===== src/rtl/core_loader.sv =====
// Clears every MARS core cell to a fill instruction, then streams warrior images into core.
// Latency: one clear write per cycle; load beats are written at the edge that accepts them; reports are registered (+1 cycle).
// Backpressure: ready is high throughout LOAD and low elsewhere; beats are accepted only when valid is high.

`ifndef CORESIZE
`define CORESIZE 8000
`endif
`ifndef INSTR_WIDTH
`define INSTR_WIDTH 42
`endif

module core_loader #(
    parameter int CORESIZE    = `CORESIZE,
    parameter int ADDR_WIDTH  = $clog2(CORESIZE),
    parameter int INSTR_WIDTH = `INSTR_WIDTH,
    parameter int MAXLENGTH   = 100,
    parameter int MAXWARRIORS = 8,
    localparam int NW_W       = $clog2(MAXWARRIORS + 1),
    localparam int IDX_W      = $clog2(MAXWARRIORS),
    localparam int LEN_W      = $clog2(MAXLENGTH + 1)
) (
    input  logic                   i_clk,
    input  logic                   i_rst_n,
    input  logic                   i_start,
    input  logic [NW_W-1:0]        i_nwarriors,
    input  logic [INSTR_WIDTH-1:0] i_clear_instr,
    input  logic                   i_ld_valid,
    output logic                   o_ld_ready,
    input  logic [INSTR_WIDTH-1:0] i_ld_data,
    input  logic [ADDR_WIDTH-1:0]  i_ld_base,
    input  logic                   i_ld_last,
    output logic [ADDR_WIDTH-1:0]  o_core_pc,
    output logic [ADDR_WIDTH-1:0]  o_core_woffs,
    output logic [INSTR_WIDTH-1:0] o_core_din,
    output logic [5:0]             o_core_we,
    output logic                   o_busy,
    output logic                   o_done,
    output logic                   o_err,
    output logic                   o_wload_valid,
    output logic [IDX_W-1:0]       o_wload_idx,
    output logic [ADDR_WIDTH-1:0]  o_wload_base,
    output logic [LEN_W-1:0]       o_wload_len
);

    typedef enum logic [1:0] {
        S_IDLE  = 2'd0,
        S_CLEAR = 2'd1,
        S_LOAD  = 2'd2,
        S_ERROR = 2'd3
    } state_t;

    state_t                 state_q, state_d;
    logic [ADDR_WIDTH-1:0]  addr_q, addr_d;       // clear address counter
    logic [NW_W-1:0]        widx_q, widx_d;       // warrior index within this load
    logic [LEN_W-1:0]       off_q, off_d;         // offset within current warrior
    logic [ADDR_WIDTH-1:0]  base_q, base_d;       // base held after the first beat
    logic [NW_W-1:0]        nw_q, nw_d;           // latched warrior count
    logic [INSTR_WIDTH-1:0] fill_q, fill_d;       // latched fill instruction
    logic                   done_q, done_d;
    logic                   wl_vld_q, wl_vld_d;
    logic [IDX_W-1:0]       wl_idx_q, wl_idx_d;
    logic [ADDR_WIDTH-1:0]  wl_base_q, wl_base_d;
    logic [LEN_W-1:0]       wl_len_q, wl_len_d;

    logic [ADDR_WIDTH-1:0]  base_eff;
    logic [ADDR_WIDTH:0]    addr_sum;
    logic [ADDR_WIDTH-1:0]  load_pc;
    logic [NW_W-1:0]        widx_inc;

    // Load address: base plus offset folded once into 0..CORESIZE-1.
    always_comb begin
        base_eff = (off_q == '0) ? i_ld_base : base_q;
        addr_sum = {1'b0, base_eff} + (ADDR_WIDTH+1)'(off_q);
        if (addr_sum >= (ADDR_WIDTH+1)'(CORESIZE)) begin
            load_pc = ADDR_WIDTH'(addr_sum - (ADDR_WIDTH+1)'(CORESIZE));
        end else begin
            load_pc = addr_sum[ADDR_WIDTH-1:0];
        end
        widx_inc = widx_q + 1'b1;
    end

    // Next-state and counter updates for the clear/load sequencer.
    always_comb begin
        state_d   = state_q;
        addr_d    = addr_q;
        widx_d    = widx_q;
        off_d     = off_q;
        base_d    = base_q;
        nw_d      = nw_q;
        fill_d    = fill_q;
        done_d    = 1'b0;
        wl_vld_d  = 1'b0;
        wl_idx_d  = wl_idx_q;
        wl_base_d = wl_base_q;
        wl_len_d  = wl_len_q;
        case (state_q)
            S_IDLE, S_ERROR: begin
                if (i_start) begin
                    nw_d    = i_nwarriors;
                    fill_d  = i_clear_instr;
                    addr_d  = '0;
                    widx_d  = '0;
                    off_d   = '0;
                    state_d = S_CLEAR;
                end
            end
            S_CLEAR: begin
                addr_d = addr_q + 1'b1;
                if (addr_q == ADDR_WIDTH'(CORESIZE - 1)) begin
                    addr_d = '0;
                    if (nw_q == '0) begin
                        state_d = S_IDLE;
                        done_d  = 1'b1;
                    end else begin
                        state_d = S_LOAD;
                    end
                end
            end
            S_LOAD: begin
                if (i_ld_valid) begin
                    if (off_q == '0) begin
                        base_d = i_ld_base;
                    end
                    if (i_ld_last) begin
                        wl_vld_d  = 1'b1;
                        wl_idx_d  = IDX_W'(widx_q);
                        wl_base_d = base_eff;
                        wl_len_d  = off_q + 1'b1;
                        off_d     = '0;
                        widx_d    = widx_inc;
                        if (widx_inc == nw_q) begin
                            state_d = S_IDLE;
                            done_d  = 1'b1;
                        end
                    end else if (off_q == LEN_W'(MAXLENGTH - 1)) begin
                        // Over-long warrior: the beat is written, then the load aborts.
                        state_d = S_ERROR;
                    end else begin
                        off_d = off_q + 1'b1;
                    end
                end
            end
            default: state_d = S_IDLE;
        endcase
    end

    // State and counter registers with synchronous active-low reset.
    always_ff @(posedge i_clk) begin
        if (!i_rst_n) begin
            state_q   <= S_IDLE;
            addr_q    <= '0;
            widx_q    <= '0;
            off_q     <= '0;
            base_q    <= '0;
            nw_q      <= '0;
            fill_q    <= '0;
            done_q    <= 1'b0;
            wl_vld_q  <= 1'b0;
            wl_idx_q  <= '0;
            wl_base_q <= '0;
            wl_len_q  <= '0;
        end else begin
            state_q   <= state_d;
            addr_q    <= addr_d;
            widx_q    <= widx_d;
            off_q     <= off_d;
            base_q    <= base_d;
            nw_q      <= nw_d;
            fill_q    <= fill_d;
            done_q    <= done_d;
            wl_vld_q  <= wl_vld_d;
            wl_idx_q  <= wl_idx_d;
            wl_base_q <= wl_base_d;
            wl_len_q  <= wl_len_d;
        end
    end

    // Core write port: clear writes from the counter, load writes follow the stream directly.
    always_comb begin
        o_core_pc  = '0;
        o_core_din = '0;
        o_core_we  = '0;
        o_ld_ready = 1'b0;
        case (state_q)
            S_CLEAR: begin
                o_core_pc  = addr_q;
                o_core_din = fill_q;
                o_core_we  = 6'b111111;
            end
            S_LOAD: begin
                o_ld_ready = 1'b1;
                o_core_pc  = load_pc;
                o_core_din = i_ld_data;
                o_core_we  = {6{i_ld_valid}};
            end
            default: ;
        endcase
    end

    assign o_core_woffs  = '0;
    assign o_busy        = (state_q == S_CLEAR) || (state_q == S_LOAD);
    assign o_err         = (state_q == S_ERROR);
    assign o_done        = done_q;
    assign o_wload_valid = wl_vld_q;
    assign o_wload_idx   = wl_idx_q;
    assign o_wload_base  = wl_base_q;
    assign o_wload_len   = wl_len_q;

endmodule


===== config.mk =====
export PLATFORM = ihp-sg13g2
export DESIGN_NAME = core_loader
export DESIGN_NICKNAME = d
export VERILOG_FILES = /design/src/rtl/core_loader.sv
export SDC_FILE = /design/constraint.sdc
export NUM_CORES = 1
export LEC_CHECK = 0
export ABC_AREA = 0
export BUFFER_PORTS_ARGS = -buffer_cell sg13g2_buf_2
export CAP_MARGIN = 20
export CORE_UTILIZATION = 30
export DETAILED_ROUTE_END_ITERATION = 6
export PLACE_DENSITY = 0.49
export SLEW_MARGIN = 10
export SYNTH_ARGS = -nofsm -noshare
export SYNTH_HDL_FRONTEND = slang
export SYNTH_SLANG_ARGS = --single-unit

===== constraint.sdc =====
create_clock -name i_clk -period 2.1 [get_ports i_clk]
set_input_delay 0.42 -clock i_clk [delete_from_list [all_inputs] [get_ports i_clk]]
set_output_delay 0.42 -clock i_clk [all_outputs]
set_load 0.01 [all_outputs]

==> results.md, run 1 <==
* Arr. time, crit path at 1.89 ns
* Failing checks: max-fanout violations, negative setup slack
* Final Max Slew Viols at 0
* Clock Skew at between 0.004 and 0.005 ns
* Worst reg2reg endpoint: off_q[3]
* Top Ports at 208
* Max Freq at 433 MHz
* Comb pwr share at between 7 and 8%
* Root Driver: buf_8
* Worst setup path class: reg -> out
* RSZ-0062 raised after global routing: yes
* Cell count of the worst hold path at 2
* Max-fanout violation count at 1
* Metal2 wire length at between 10000 and 15000 um
* Worst endpoint required time at around 1.7 ns
* First-pass GRT wire length at 44500 um
* Fin nets at between 1000 and 1500
* Overflow after GRT at 0
* Input/output buffers at 194
* Simple-Gate Fraction of Synth Area at 20.8%
* Area grow syn2layout at 29.3%
* Most frequent cells in the layout: buf_2 (210), tiehi (110), dfrbpq_1 (105), and2_1 (95), buf_1 (89)
* DRT iter0 DRCs at 175
* Worst Setup Start Kind: flop
* Maximum number of pins on one net before global-route repair at 17
* Final Total Pwr at about 5000 uW
* Routed Antenna Nets at 0
* Worst-path clk slew at 0.03 ns
* XOR/XNOR share of the synthesized area at roughly 3.2%
* DPL Wire Length at approximately 24000 um
* Metal4 Wirelength at 402 um
* Top cells by area, synth: dfrbpq_1 (43%), mux2_1 (10%), and2_1 (7.0%), a22oi_1 (5.4%), buf_1 (3.9%)
* Number of synthesized register bits at between 100 and 150
* Sw frac at 16.1%
* Max Cap Viol at 0
* Placed Cells incl. Taps at 1124
* Drt total wl at 29900 um
* Reg2Reg Setup Slack at 0.40 ns
* Metal3 wire length at 14700 um
* FILL cells at 2662
* Area after DPL at 0.0150 mm^2
* Mean post-synth cell area at 15.5 um^2
* Core area at around 0.041 mm^2
* Finished Core Util at 39.6%
* Worst-margin pin slew at 0.387 ns
* Syn Inst Count at 810
* Vias/cell at roughly 5.3
* Hold Startpoint: o_wload_base[4]
* Reg2reg start: off_q[1]
* Max-slew headroom at 84.5%
* Power Dens Cells at between 300 and 400 mW/mm^2
* Top-area cell type share of the netlist area at between 40% and 50%
* Register area share after synthesis at a little over two fifths
* DR WL/cell at 25.5 um
* Hold Fails Final Rpt at 0
* DRC Markers at 0
* Worst Hold End: o_wload_base[4]
* Final setup viols at 9
* VDD IR max at 7340 uV
* Mux cell area share after synthesis at between 9 and 10%
* Pre-CTS setup slack at 0.0569 ns
* Largest family of logic cells by synthesized area: simple AND/OR/NAND/NOR gates
* Tapcells at 0
* Synth cell types at 40
* Worst Hold Class: reg -> reg
* Worst r2r path cells at 9
* Crit Path Max Fanout at 6
* Final instance area at 0.0162 mm^2
* Max Root-Sink Buffers at 2
* CP endpoint kind: primary output
* Synth warn at 1
* Die W at 239 um
* Lkg Pwr at 1.61 uW
* Share of layout cells above drive strength 1 at roughly 23%
* Final GP Congestion at 0.589
* Final min period at 2.31 ns
* Die Y at 239 um
* Final Cycle Share at 110%
* Initial core utilization at 30.7%
* Clock share of power at 34.7%
* Initial antenna violation count at 0
* Vias in the first global route at between 6000 and 7000
* Final worst slack at -0.210 ns
* Syn Std Cell Area at 0.0125 mm^2
* TritonCTS buffer count at 17
* Fin cells at about 1200
* Status: complete, but fails checks
* Area leader, netlist: dfrbpq_1
* Cell Rows at 53
* Commonest non-fill, non-tap cell in the layout: buf_2
* Tot GR Track Use at 6.85%
* Compound-Gate Fraction of Synth Area at about 14%
* Sequential Power Share at 57.9%
* Htree depth at 4
* Die area at around 0.057 mm^2
* Internal cell power at 4240 uW
* CTS tree: built
* Vias at 6175
* Antenna diodes at 0
* Pre-Repair DR Iteration Count at 4
* Clock Latency Late Sink at around 0.30 ns
* Switch Pwr at 816 uW
* TritonCTS Sinks at 110
## power groups by stage
stage          logic [uW]  registers [uW]  clock network, uW
6_report              372            2930               1750
5_1_grt               412            2930               1890
4_1_cts               368            2930               1820
3_5_place_dp          364            2950                  0
3_3_place_gp          363            2950                  0
2_1_floorplan         239            2940                  0
## kinds of logic after synthesis
group | after synthesis
and+or+nand+nor | 289
AOI/OAI and AO/OA | 165
buffers and inverters | 147
DFF | 110
muxes | 69
xor gates and xnor gates | 28
other | 2
## worst max-delay path, cell delays in order (launching register included)
cell	delay, ns
dfrbpq_2	0.19
or4_1	0.29
buf_1	0.12
nand2_2	0.03
nand4_1	0.08
buf_2	0.12
buf_2	0.08
a221oi_1	0.20
nor4_2	0.10
or4_1	0.21
nand4_1	0.06
buf_2	0.10
## how the worst max path moves through the flow
| stage | slack (ns) | cells past startpoint | from | endpoint |
|---|---|---|---|---|
| floorplan | 0.20 | 10 | off_q[5] | o_core_pc[12] |
| global placement | 0.05 | 9 | off_q[5] | o_core_pc[12] |
| detailed placement | 0.06 | 9 | off_q[5] | o_core_pc[12] |
| CTS | -0.20 | 11 | off_q[1] | o_core_pc[11] |
| global route | -0.33 | 11 | off_q[1] | o_core_pc[8] |
| finish | -0.21 | 11 | off_q[1] | o_core_pc[8] |
## per-layer routing
layer / track usage, % / vias to the layer above / share of wire, %
Metal4: 0 / 2 / 1.3
Metal2: 15.4 / 2678 / 49
Metal3: 12.3 / 86 / 49
Metal5: 0 / - / 0.013
Metal1: - / 3409 / -
## layout make-up
cell class,instances,area [um^2],area share [%]
Sequential cell,110,5400,33.3
Timing Repair Buffer,311,2800,17.3
Tie cell,123,893,5.51
Inverter,58,318,1.96
Multi-Input combinational cell,551,6030,37.2
Clock inverter,2,10.9,0.0672
Clock buffer,17,749,4.63
## state kept, by name (all words and copies together), names as in the netlist
register	flops
addr_q	13
base_q	13
fill_q	42
nw_q	4
o_done	1
o_wload_base	13
o_wload_idx	3
o_wload_len	7
o_wload_valid	1
off_q	7
state_q	2
widx_q	4
## Yosys cell counts (all sizes together)
cell type	number
buf	89
o21ai	52
nand2b	10
nand3b	3
a21o	12
nand2	59
or3	3
nor3	14
or2	3
nor2b	24
and4	5
xnor2	20
nand4	8
nand3	17
nor2	32
tielo	1
a221oi	6
a22oi	62
and2	97
xor2	8
or4	3
a21oi	33
inv	58
and3	4
tiehi	1
nor4	7
mux2	69
dfrbpq	110
## timing repair
action,in CTS,in global routing
setup buffers,15,15
gates resized for setup,24,26
pin swaps,16,21
setup endpoints to repair,12,40
hold buffers,0,0
## metrics by stage
step | hold WS [ns] | TNS (ns)
4_1_cts | 0.312 | -1.34
5_1_grt | 0.329 | -2.89
6_report | 0.308 | -1.27
3_3_place_gp | 0.300 | 0
3_5_place_dp | 0.301 | 0
2_1_floorplan | 0.275 | 0
Note: power is estimated with default switching activity, not from simulation.
==> run 2: changes to the inputs <==
--- a/config.mk
+++ b/config.mk
@@ -11,6 +11,7 @@
 export CORE_UTILIZATION = 30
 export DETAILED_ROUTE_END_ITERATION = 6
 export PLACE_DENSITY = 0.49
+export SKIP_CTS_REPAIR_TIMING = 1
 export SLEW_MARGIN = 10
 export SYNTH_ARGS = -nofsm -noshare
 export SYNTH_HDL_FRONTEND = slang
==> run 2 against run 1 <==
Net effect:
- total power about the same
- clock skew is essentially flat
- the flow still finishes with violations (max-fanout violations, negative setup slack)
- via count shrank 1.4%
- highest routed layer is now Metal4
- flip-flop and latch count unchanged
- clock power about the same
- critical path type unchanged
- combinational power about the same
- critical endpoint is now o_core_pc[11]
==> results.md, run 2 (synthesized netlist as in run 1, its figures left out) <==
* Fin nets at 1271 (-0.55%)
* Commonest non-fill, non-tap cell in the layout: buf_2
* Final Cycle Share at 110% (+0.48 points)
* Multi-input logic area at 0.00601 mm^2 (-0.36%)
* DRC Markers at 0 (unchanged)
* Final worst slack at -0.220 ns (-0.0101 ns)
* Root Driver: buf_8
* TritonCTS buffer count at 17 (unchanged)
* Vias in the first global route at 6324 (-1.4%)
* Hold Fails Final Rpt at 0 (unchanged)
* Vias/cell at 5.22 (-0.85%)
* TritonCTS Sinks at 110 (unchanged)
* RSZ-0062 raised after global routing: yes
* DR WL/cell at 25.4 um (about the same)
* Setup_tns at -1.70 ns (-0.426 ns)
* Finished Core Util at 39.2% (-0.44 points)
* Initial core utilization at 30.7% (unchanged)
* Share of layout cells above drive strength 1 at 22.1% (-1.1 points)
* Worst-margin pin slew at 0.394 ns (+0.00646 ns)
* Die Y at 239 um (unchanged)
* Antenna diodes at 0 (unchanged)
* Worst setup path class: reg -> out
* Die area at 0.0573 mm^2 (unchanged)
* Placed Cells incl. Taps at 1124 (unchanged)
* Arr. time, crit path at 1.90 ns (about the same)
* DPL Wire Length at 24400 um (unchanged)
* Max-fanout violation count at 1 (unchanged)
* Reg2Reg Setup Slack at 0.46 ns (+0.06 ns)
* DRT iter0 DRCs at 213 (+22%)
* Slowest CP cell: or4_1
* Worst-path clk slew at 0.03 ns (about the same)
* Lkg Pwr at 1.61 uW (+0.16%)
* Max Root-Sink Buffers at 2 (unchanged)
* Reg area at 0.00539 mm^2 (about the same)
* Pre-Repair DR Iteration Count at 4 (unchanged)
* Max-slew headroom at 84.3% (-0.26 points)
* Routed Antenna Nets at 0 (unchanged)
* Fin cells at 1165 (-0.60%)
* Tot GR Track Use at 6.79% (-0.064 points)
* VDD IR max at 6110 uV (-17%)
* Crit Path Max Fanout at 6 (unchanged)
* Most frequent cells in the layout: buf_2 (207), tiehi (110), dfrbpq_1 (107), and2_1 (96), buf_1 (89)
* Max reg flops at 42 (unchanged)
* CP endpoint kind: primary output
* Power Dens Cells at 316 mW/mm^2 (+1.2%)
* Die W at 239 um (unchanged)
* Area grow syn2layout at 27.9%
* Largest delay share family, worst path: simple AND/OR/NAND/NOR gates
* Clock Skew at 0.00509 ns (+0.000232 ns)
* Final setup viols at 11 (+2)
* Final Max Slew Viols at 0 (unchanged)
* Vias at 6086 (-1.4%)
* Max Cap Viol at 0 (unchanged)
* Cell Rows at 53 (unchanged)
* Overflow after GRT at 0 (unchanged)
* Worst path cell trace: or4_1 > o21ai_1 > nand3_1 > a221oi_1 > buf_2 > and4_1 > xnor2_1 > o21ai_1 > buf_2
* Worst path max stage delay at 0.29 ns (about the same)
* Core area at 0.0409 mm^2 (unchanged)
* Input/output buffers at 194 (unchanged)
* Final GP Congestion at 0.589 (unchanged)
* Top Ports at 208 (unchanged)
* CTS tree: built
* Worst Hold Class: reg -> reg
* Clock Latency Late Sink at 0.30 ns (about the same)
* Status: complete, but fails checks
* WP buf/inv at 2 (-2)
* Max Freq at 431 MHz (-0.43%)
* Maximum number of pins on one net before global-route repair at 17 (unchanged)
* Most flops, register: fill_q
* Failing checks: max-fanout violations, negative setup slack
* Worst Setup Start Kind: flop
* Final min period at 2.32 ns (+0.0101 ns)
* First-pass GRT wire length at 44000 um (-1.1%)
* Drt total wl at 29600 um (-0.69%)
* FILL cells at 2692 (+1.1%)
* Initial antenna violation count at 0 (unchanged)
* Tapcells at 0 (unchanged)
* Worst endpoint required time at 1.68 ns (about the same)
* Htree depth at 4 (unchanged)
[run 2: per-stage QoR]
step | hold WS, ns | area [um^2] | setup WS, ns | power, uW
after floorplan | 0.275 | 13400 | 0.199 | 3180
after global placement | 0.300 | 15000 | 0.0539 | 3320
after detailed placement | 0.301 | 15000 | 0.0569 | 3320
after CTS | 0.312 | 15700 | -0.299 | 5110
after global routing | 0.329 | 16000 | -0.348 | 5240
final | 0.308 | 16000 | -0.220 | 5060
[run 2: path summary, 6_finish.rpt]
check,startpoint,end,cells past startpoint
max,off_q[1],o_core_pc[11],9
min reg2reg,addr_q[9],addr_q[9],2
min,addr_q[9],addr_q[9],2
max reg2reg,off_q[0],off_q[3],8
[run 2: routing by layer]
metal | up-vias | wire, um | global-route usage (%)
Metal4 | 0 | 221 | 0
Metal5 | - | 0 | 0
Metal2 | 2638 | 14700 | 15.2
Metal3 | 55 | 14700 | 12.2
Metal1 | 3393 | - | -
[run 2: power breakdown]
| group | switching [uW] | internal [uW] | total [uW] |
|---|---|---|---|
| clock | 611 | 1140 | 1760 |
| sequential | 25.3 | 2900 | 2930 |
| combinational | 181 | 192 | 373 |
[run 2: worst register-to-register path: cells and delay by family, from the launching register on]
kind,cells,stage delay [ns]
simple gates,4,0.80
buf+inv,2,0.32
compound gates,2,0.21
flops,1,0.20
[run 2: layout make-up]
cell class | instances | share of cell area [%]
timing repair buffer | 304 | 16.5
clock buffer | 17 | 4.68
sequential | 110 | 33.7
inverter | 58 | 1.98
clock inverter | 2 | 0.0679
tie | 123 | 5.57
multi-input combinational | 551 | 37.5
